## src/rtl/comparator_3bit_unit.sv

```systemverilog
// Registered magnitude comparator: greater/equal/lesser flags plus the index of
// the most significant differing bit, one cycle after the operands are sampled.
module comparator_3bit_unit #(
   parameter int WIDTH = 3,
   parameter int IDXW  = (WIDTH > 1) ? $clog2(WIDTH) : 1
) (
   input  logic             clk,
   input  logic             rst,
   input  logic             in_valid,
   input  logic             signed_mode,
   input  logic [WIDTH-1:0] a,
   input  logic [WIDTH-1:0] b,
   output logic             out_valid,
   output logic             a_greater_b,
   output logic             a_equal_b,
   output logic             a_lesser_b,
   output logic [IDXW-1:0]  msb_diff_idx
);

   // Valid semantics: in_valid qualifies a/b/signed_mode on the same rising edge;
   // out_valid marks the result registers one cycle later. There is no ready
   // signal; every valid input produces a result and nothing ever stalls.

   logic [WIDTH-1:0] diff;
   logic [IDXW-1:0]  idx_c;
   logic             eq_c;
   logic             gt_c;
   logic             lt_c;
   logic             sign_split;

   always_comb begin
      diff  = a ^ b;
      idx_c = '0;
      // Ascending scan so the highest set bit of diff wins.
      for (int i = 0; i < WIDTH; i++) begin
         if (diff[i]) begin
            idx_c = IDXW'(i);
         end
      end
   end

   always_comb begin
      eq_c       = (a == b);
      sign_split = signed_mode & (a[WIDTH-1] ^ b[WIDTH-1]);
      // With differing sign bits the non-negative operand (sign 0) is larger,
      // so A is greater exactly when B carries the sign bit.
      gt_c       = sign_split ? b[WIDTH-1] : (a > b);
      lt_c       = ~eq_c & ~gt_c;
   end

   always_ff @(posedge clk or posedge rst) begin
      if (rst) begin
         out_valid    <= 1'b0;
         a_greater_b  <= 1'b0;
         a_equal_b    <= 1'b0;
         a_lesser_b   <= 1'b0;
         msb_diff_idx <= '0;
      end else begin
         out_valid <= in_valid;
         if (in_valid) begin
            a_greater_b  <= gt_c;
            a_equal_b    <= eq_c;
            a_lesser_b   <= lt_c;
            msb_diff_idx <= idx_c;
         end
      end
   end

endmodule

```

## config.mk

```make
export PLATFORM = ihp-sg13g2
export DESIGN_NAME = comparator_3bit_unit
export DESIGN_NICKNAME = d
export VERILOG_FILES = /design/src/rtl/comparator_3bit_unit.sv
export SDC_FILE = /design/constraint.sdc
export NUM_CORES = 1
export LEC_CHECK = 0
export ABC_AREA = 1
export BUFFER_PORTS_ARGS = -buffer_cell sg13g2_buf_2
export CAP_MARGIN = 20
export CORE_AREA = 20 20 83 86
export CTS_CLUSTER_DIAMETER = 100
export CTS_CLUSTER_SIZE = 5
export DETAILED_ROUTE_END_ITERATION = 8
export DIE_AREA = 0 0 103 106
export GPL_TIMING_DRIVEN = 1
export HOLD_SLACK_MARGIN = 0.15
export PLACE_DENSITY = 0.43
export REMOVE_ABC_BUFFERS = 1
export SYNTH_ARGS = -nofsm -noshare
export SYNTH_HDL_FRONTEND = slang
export SYNTH_SLANG_ARGS = --single-unit
```

## constraint.sdc

```tcl
create_clock -name clk -period 1.5 [get_ports clk]
set_input_delay 0.225 -clock clk [delete_from_list [all_inputs] [get_ports clk]]
set_output_delay 0.225 -clock clk [all_outputs]
set_load 0.05 [all_outputs]
```

==> flow_metrics.py, run 1 <==
metrics = {
    "logic_synthesis": {
        "syn-cell-area_um2": 602,
        "yosysWarningCount": 1,
        "syn-mean-instance-area_um2": 15.1,
        "synth_cells": 40,
        "synthSimpleGateAreaFrac_pct": 30.1,
        "yosysSeqAreaShare_pct": 48.8,
        "synth-seq-cells": 6,
        "synth_comb_area_leader": "simple AND/OR/NAND/NOR gates",
        "synth_xor_area_share_pct": 4.82,
        "synth_mux_area_share_pct": 0,
        "ys_types": 15,
        "synth_compound_area_share_pct": 9.94,
    },
    "place": {
        "placed_cells": 55,
        "hpwl_um": 1070,
        "numPortBuffers": 15,
        "place.gp.congestion": 0.535,
    },
    "floorplan": {
        "taps": 0,
        "core_um2": 3770,
        "num_io_pins": 16,
        "start_util_pct": 16.0,
        "fp.dieArea_um2": 10900,
        "dieWidth_um": 103,
        "row_count": 16,
        "die_y_um": 106,
    },
    "pwr": {
        "finalPower_mw": 0.406,
        "leakage_nw": 189,
        "cellPowerDensity_nw_per_um2": 530,
        "ir_drop_uv": 1230,
    },
    "timing": {
        "tightest_slew_ps": 185,
        "hold_viol_final": 0,
        "fin_tns_setup_ps": 0,
        "fin_crit_sh_pct": 55.0,
        "fmax_mhz": 1210,
        "drv_fanout": 0,
        "period_needed_ps": 825,
        "setup_viol": 0,
        "max_slew_margin_pct": 92.6,
        "finClkSkew_ps": 0,
        "slew_viol_final": 0,
        "rsz0062_at_grt": "no",
    },
    "cts": {
        "insertion_delay_ps": 140,
        "cts.sinks": 6,
        "cts_tree": "done",
        "hold_buffers": 0,
        "cts_max_path_buffers": 2,
        "h-tree-depth": 1,
        "postCtsSetupRepairBufs": 0,
        "numCtsBuffers": 3,
        "cts_root_buf": "buf_2",
        "cts_resized": 0,
        "clk_pin_slew_ps": 40,
    },
    "setup_path": {
        "path_max_fanout": 4,
        "cp_data_required_time_ps": 1530,
        "crit_chain": "buf_2 -> xnor2_1 -> nand2_2 -> nor3_2 -> nor2b_2 -> nand2_2 -> nand2_2 -> nor2b_2",
        "regToRegEndpoint": "a_lesser_b",
        "path_common_cell": "nand2_2",
        "max_stage_delay_ps": 180,
        "reg2reg_depth": 3,
        "r2r_start": "a_lesser_b",
        "crit_type": "in2reg",
        "crit_path_start_kind": "input pin",
        "slowest_stage": "xnor2_1",
        "r2r_setup_slack_ps": 1000,
        "arrival_ps": 860,
        "crit_path_end_kind": "register",
    },
    "min_path": {
        "min_path_type": "in2reg",
        "hold_path_depth": 1,
        "min_from": "in_valid",
        "worstHoldEndpoint": "out_valid",
    },
    "routing": {
        "drc": 0,
        "vias": 316,
        "wl_metal4_um": 0,
        "wl_per_cell_um": 21.8,
        "metal2_length_um": 550,
        "route.metal3.wl_um": 711,
        "drtIter0Drc": 11,
        "postRouteAntennaNets": 0,
        "via_per_inst": 5.45,
        "firstDrtPassIters": 2,
        "drt-total-wl_um": 1260,
    },
    "final_layout": {
        "drive_above_1_share_pct": 43.1,
        "nets": 70,
        "final_util_pct": 20.3,
        "fillers": 283,
        "num_antenna_cells": 0,
        "finalNonFillerCells": 58,
        "area_delta_synth_final_pct": 27.1,
    },
    "global_route": {
        "track_usage_pct": 1.83,
        "grt_first_pass_wirelength_um": 2110,
        "grt_antenna_before_repair": 0,
        "gr-total-overflow": 0,
        "grt_pass1_vias": 359,
        "grt_max_degree": 9,
    },
    "outcome": {
        "outcome": "finished clean",
    },
    "job": {
        "max_cap_viol_count": 0,
    },
}
[area by class of cell]
cell class                 instances  area [um2]  share of cell area, %
sequential                         6         294                   38.4
inverter                           7        38.1                   4.98
multi-input combinational         27         270                   35.3
clock buffer                       3        27.2                   3.55
timing repair buffer              15         136                   17.8
[power by group]
| part | internal [mW] | total, mW | switching [mW] |
|---|---|---|---|
| Clock | 0.0392 | 0.0752 | 0.0358 |
| Combinational | 0.0312 | 0.0904 | 0.0592 |
| Sequential | 0.235 | 0.240 | 0.00497 |
[stage by stage]
step	worst slack (ps)	instance area (um2)	hold slack, ps
5_1_grt	625	766	223
3_3_place_gp	527	738	287
4_1_cts	666	766	225
3_5_place_dp	515	738	283
6_report	675	766	223
2_1_floorplan	693	602	257
[per-layer routing]
layer	share of wire, %	up-vias	GRT usage (%)
Metal3	56	0	3.23
Metal5	0	-	0
Metal2	44	146	4.23
Metal4	0	0	0
Metal1	-	170	-
[cell usage after synthesis, drive strengths merged]
library cell,count,share of area (%)
xnor2,2,4.8
a21oi,4,6.9
o21ai,2,3.0
nand4,1,1.8
nor2,3,3.6
nor2b,3,5.7
nand2,7,10
dfrbpq,6,49
and2,1,1.5
nand3,3,4.5
nor3,1,2.7
inv,7,6.3
[critical path, delay by kind of cell]
family / cells / cell delay, ps
buffers and inverters: 1 / 70
and+or+nand+nor: 6 / 390
xor gates and xnor gates: 1 / 180
[cell families after synthesis]
kind of cell | after synthesis
simple gates | 19
xor+xnor | 2
buf+inv | 7
flops | 6
compound gates | 6
[placed cells by master, fill, tap and decap left out]
cell type,netlist,routed
buf_2,0,18
nor3_2,1,1
nor2b_2,2,2
xnor2_1,2,2
and2_1,1,1
a21oi_2,1,1
nand3_1,3,3
a21oi_1,3,3
nor2b_1,1,1
inv_1,7,7
o21ai_1,2,2
nand4_1,1,1
nand2_2,3,3
dfrbpq_1,6,6
nor2_1,3,3
nand2_1,4,4
[state kept, by name, indices dropped and copies added, names as in the netlist]
register,cells
msb_diff_idx,2
a_equal_b,1
a_greater_b,1
a_lesser_b,1
out_valid,1
[how the worst max path moves through the flow]
stage / endpoint / startpoint
after floorplan: a_lesser_b / b[2]
after global placement: a_greater_b / b[2]
after detailed placement: a_lesser_b / b[2]
after CTS: a_lesser_b / b[2]
after global routing: a_lesser_b / b[2]
final: a_lesser_b / b[2]
No activity file was read; power rests on OpenSTA's default activity.
==> run 2: changes to the inputs <==
- ABC_AREA: 1 -> 0
- PLACE_DENSITY: 0.43 -> 0.42
- clock period: 1.5 -> 0.8 ns (I/O delays scaled with it)
==> flow_metrics.py, run 2 <==
metrics = {
    "final_layout": {
        "multi_input_area_um2": 267,
        "final_util_pct": 21.6,
        "finalNonFillerCells": 64,
        "fillers": 281,
        "area_delta_synth_final_pct": 38.9,
        "largest_register_ffs": 2,
        "mostFrequentLayoutCell": "buf_2",
        "nets": 76,
        "top_register": "msb_diff_idx",
        "seq_area_um2": 294,
        "stdcell_area_um2": 816,
        "num_antenna_cells": 0,
        "final_cell_mix": "18 x buf_2, 9 x buf_1, 6 x dfrbpq_1, 5 x inv_1",
        "drive_above_1_share_pct": 28.1,
    },
    "logic_synthesis": {
        "synth_comb_area_leader": "simple AND/OR/NAND/NOR gates",
        "synth_cells": 37,
        "synth_compound_area_share_pct": 14.5,
        "synth-seq-cells": 6,
        "synthTopCellsByArea": "dfrbpq_1 50%, xnor2_1 4.9%, inv_1 4.6%",
        "synth_ff_type": "dfrbpq_1",
        "synthTopCellsByCount": "6 x dfrbpq_1, 5 x inv_1, 3 x nand2_1, 3 x nor2b_1, 3 x o21ai_1",
        "yosysSeqAreaShare_pct": 50.0,
        "syn-cell-area_um2": 588,
        "synth_mux_area_share_pct": 0,
        "synth_top_cell_area_share_pct": 50.0,
        "ys_types": 16,
        "yosysMostFrequentCell": "dfrbpq_1",
        "yosysWarningCount": 1,
        "yosys.area.top_type": "dfrbpq_1",
        "synth_xor_area_share_pct": 4.94,
        "syn-mean-instance-area_um2": 15.9,
        "synthSimpleGateAreaFrac_pct": 25.9,
    },
    "setup_path": {
        "cp_data_required_time_ps": 830,
        "crit_path_start_kind": "input pin",
        "arrival_ps": 730,
        "r2r_setup_slack_ps": 310,
        "r2r_start": "a_greater_b",
        "crit_path_end_kind": "register",
        "regToRegEndpoint": "a_greater_b",
        "crit_type": "in2reg",
        "crit_end": "a_lesser_b",
        "cp-startpoint": "a[0]",
        "reg2reg_depth": 3,
        "path_max_fanout": 3,
    },
    "timing": {
        "finClkSkew_ps": 0,
        "drv_fanout": 0,
        "fin_crit_sh_pct": 87.2,
        "max_slew_margin_pct": 93.0,
        "fmax_mhz": 1430,
        "setup_viol": 0,
        "rsz0062_at_grt": "no",
        "tightest_slew_ps": 176,
        "slew_viol_final": 0,
        "hold_viol_final": 0,
        "period_needed_ps": 697,
    },
    "routing": {
        "via_per_inst": 5.17,
        "vias": 331,
        "drt-total-wl_um": 1320,
        "firstDrtPassIters": 2,
        "drc": 0,
        "wl_per_cell_um": 20.6,
        "drtIter0Drc": 14,
        "postRouteAntennaNets": 0,
    },
    "global_route": {
        "grt_antenna_before_repair": 0,
        "gr-total-overflow": 0,
        "grt_max_degree": 7,
        "grt_pass1_vias": 375,
        "track_usage_pct": 1.86,
        "grt_first_pass_wirelength_um": 2070,
    },
    "cts": {
        "cts_tree": "done",
        "clk_pin_slew_ps": 40,
        "numCtsBuffers": 3,
        "cts_root_buf": "buf_2",
        "cts_resized": 0,
        "h-tree-depth": 1,
        "postCtsSetupRepairBufs": 0,
        "hold_buffers": 0,
        "insertion_delay_ps": 150,
        "cts_max_path_buffers": 2,
        "cts.sinks": 6,
    },
    "min_path": {
        "min_path_type": "in2reg",
    },
    "floorplan": {
        "fp.dieArea_um2": 10900,
        "num_io_pins": 16,
        "die_y_um": 106,
        "taps": 0,
        "start_util_pct": 15.6,
        "core_um2": 3770,
        "dieWidth_um": 103,
        "row_count": 16,
    },
    "job": {
        "max_cap_viol_count": 0,
    },
    "place": {
        "hpwl_um": 1120,
        "dpl_cell_area_um2": 789,
        "numPortBuffers": 15,
        "place.gp.congestion": 0.509,
        "placed_cells": 61,
    },
    "outcome": {
        "outcome": "finished clean",
    },
    "pwr": {
        "finalPower_mw": 0.769,
        "cellPowerDensity_nw_per_um2": 942,
        "ir_drop_uv": 1990,
        "leakage_nw": 186,
    },
}
run 2: worst min path at each step:
stage / to / cells past startpoint / startpoint / slack, ps
floorplan: out_valid / 0 / in_valid / 150
global placement: a_equal_b / 2 / a_equal_b / 280
detailed placement: msb_diff_idx[0] / 2 / msb_diff_idx[0] / 280
CTS: a_greater_b / 3 / in_valid / 190
global route: a_greater_b / 3 / in_valid / 200
finish: a_greater_b / 3 / in_valid / 180
run 2: layout make-up:
cell class	instances	share of cell area, %
inverters	5	3.33
flip-flops and latches	6	36.0
clock buffers	3	3.33
multi-input cells	26	32.7
repair buffers	24	24.7
run 2: worst max-delay path: stages:
cell	delay [ps]
buf_2	60
nand2b_1	110
a21o_1	120
a221oi_1	170
a21o_1	150
run 2: stage by stage:
step,TNS [ps],hold WS (ps),setup WS [ps]
after global placement,-85.6,279,-39.5
after floorplan,0,152,68.8
after detailed placement,-60.7,285,-47.2
final,0,182,103
after global routing,0,197,68.7
after CTS,0,188,99.1
run 2: kinds of logic (layout without fill, tap and decap cells):
family	after synthesis	after routing
buffers and inverters	5	32
AOI/OAI and AO/OA	8	8
and+or+nand+nor	16	16
xor gates and xnor gates	2	2
DFF	6	6
run 2: report_power, final:
| part | total [mW] | internal (mW) | switching (mW) |
|---|---|---|---|
| clock | 0.143 | 0.0736 | 0.0692 |
| combinational | 0.174 | 0.0672 | 0.107 |
| sequential | 0.452 | 0.442 | 0.00994 |
| total | 0.769 | 0.583 | 0.186 |
run 2: routing by layer:
layer / vias up / GRT usage, % / wire length (um)
Metal5: - / 0 / 0
Metal4: 0 / 0 / 0
Metal3: 0 / 3.98 / 834
Metal2: 147 / 3.31 / 484
Metal1: 184 / - / -
==> run 3: changes to the inputs <==
- CTS_BUF_LIST: not set -> sg13g2_buf_16
==> flow_metrics.py, run 3 (same netlist as run 2, synthesis figures left out) <==
metrics = {
    "outcome": {
        "outcome": "finished clean",
    },
    "global_route": {
        "grt_pass1_vias": 372,
        "grt_first_pass_wirelength_um": 2090,
        "grt_max_degree": 7,
        "grt_antenna_before_repair": 0,
        "track_usage_pct": 1.87,
        "gr-total-overflow": 0,
    },
    "floorplan": {
        "num_io_pins": 16,
        "row_count": 16,
        "dieWidth_um": 103,
        "die_y_um": 106,
        "fp.dieArea_um2": 10900,
        "core_um2": 3770,
        "taps": 0,
        "start_util_pct": 15.6,
    },
    "timing": {
        "slew_viol_final": 0,
        "tightest_slew_ps": 176,
        "max_slew_margin_pct": 93.0,
        "holdWs_ps": 218,
        "setup_ws_ps": 69.7,
        "period_needed_ps": 730,
        "hold_viol_final": 0,
        "finClkSkew_ps": 0,
        "fmax_mhz": 1370,
        "setup_viol": 0,
        "fin_crit_sh_pct": 91.3,
        "drv_fanout": 0,
        "rsz0062_at_grt": "no",
    },
    "pwr": {
        "cellPowerDensity_nw_per_um2": 1390,
        "switching_share_pct": 18.2,
        "finalPower_mw": 1.29,
        "p_int_mw": 1.05,
        "p_switching_mw": 0.235,
        "power_frac_seq_pct": 35.2,
        "clkPwrFrac_pct": 51.3,
        "pwr-share-comb_pct": 13.5,
        "leakage_nw": 183,
        "ir_drop_uv": 2000,
    },
    "setup_path": {
        "regToRegEndpoint": "a_greater_b",
        "reg2reg_depth": 3,
        "path_max_fanout": 3,
        "crit_path_end_kind": "register",
        "crit_path_start_kind": "input pin",
        "arrival_ps": 730,
        "r2r_setup_slack_ps": 320,
        "r2r_start": "a_greater_b",
        "crit_type": "in2reg",
        "cp_data_required_time_ps": 800,
    },
    "min_path": {
        "hold_path_depth": 3,
        "min_from": "in_valid",
        "min_path_type": "in2reg",
        "worstHoldEndpoint": "a_greater_b",
    },
    "cts": {
        "h-tree-depth": 1,
        "numCtsBuffers": 3,
        "cts_max_path_buffers": 2,
        "cts_root_buf": "buf_16",
        "cts.sinks": 6,
        "insertion_delay_ps": 120,
        "cts_tree": "done",
        "clk_pin_slew_ps": 20,
        "postCtsSetupRepairBufs": 0,
        "hold_buffers": 0,
        "cts_resized": 0,
    },
    "routing": {
        "via_per_inst": 5.14,
        "firstDrtPassIters": 2,
        "drc": 0,
        "vias": 329,
        "drtIter0Drc": 13,
        "drt-total-wl_um": 1300,
        "postRouteAntennaNets": 0,
        "wl_per_cell_um": 20.4,
    },
    "place": {
        "place.gp.congestion": 0.509,
        "placed_cells": 61,
        "hpwl_um": 1120,
        "preCtsSetupSlack_ps": -47.2,
        "numPortBuffers": 15,
    },
    "final_layout": {
        "final_cell_mix": "15 x buf_2, 9 x buf_1, 6 x dfrbpq_1, 5 x inv_1",
        "area_delta_synth_final_pct": 57.4,
        "largest_register_ffs": 2,
        "drive_above_1_share_pct": 28.1,
        "fillers": 272,
        "num_antenna_cells": 0,
        "finalNonFillerCells": 64,
        "top_register": "msb_diff_idx",
        "mostFrequentLayoutCell": "buf_2",
        "nets": 76,
    },
    "job": {
        "max_cap_viol_count": 0,
    },
}
run 3: cell count changes in the layout (fill, tap and decap cells not counted):
cell / change
buf_16: +3
buf_2: -3
run 3: worst max-delay path, stage by stage:
cell and delay (ps):
buf_2 60, nand2b_1 110, a21o_1 120, a221oi_1 170, a21o_1 150
run 3: area by class of cell:
cell class / instances / area (um2) / area share (%)
clock buffer: 3 / 136 / 14.7
inverter: 5 / 27.2 / 2.94
multi-input combinational: 26 / 267 / 28.8
sequential: 6 / 294 / 31.8
timing repair buffer: 24 / 201 / 21.8
run 3: metrics by stage:
| step | setup TNS (ps) | cell area [um2] | util [%] |
|---|---|---|---|
| after floorplan | 0 | 588 | - |
| after global placement | -85.6 | 789 | 20.9 |
| after detailed placement | -60.7 | 789 | 20.9 |
| after CTS | 0 | 925 | 24.5 |
| after global routing | 0 | 925 | 24.5 |
| final | 0 | 925 | 24.5 |
run 3: worst max-delay path by stage:
| stage | startpoint | slack (ps) | depth (start not counted) | to |
|---|---|---|---|---|
| 2_1_floorplan | b[2] | 70 | 4 | a_lesser_b |
| 3_3_place_gp | a[0] | -40 | 5 | a_lesser_b |
| 3_5_place_dp | a[0] | -50 | 5 | a_lesser_b |
| 4_1_cts | a[0] | 70 | 5 | a_lesser_b |
| 5_1_grt | a[0] | 30 | 5 | a_lesser_b |
| 6_report | a[0] | 70 | 5 | a_lesser_b |
run 3: power groups by stage:
stage / Sequential, mW / Combinational (mW) / Clock [mW]
after detailed placement: 0.456 / 0.177 / 0
after floorplan: 0.511 / 0.0491 / 0
after global routing: 0.457 / 0.190 / 0.688
after global placement: 0.457 / 0.177 / 0
final: 0.454 / 0.174 / 0.662
after CTS: 0.454 / 0.178 / 0.669
run 3: per-layer routing:
layer / vias to the layer above / part of all wire, % / global-route usage, % / wire, um
Metal1: 184 / - / - / -
Metal2: 145 / 36 / 3.36 / 473
Metal3: 0 / 64 / 3.98 / 831
Metal4: 0 / 0 / 0 / 0
Metal5: - / 0 / 0 / 0
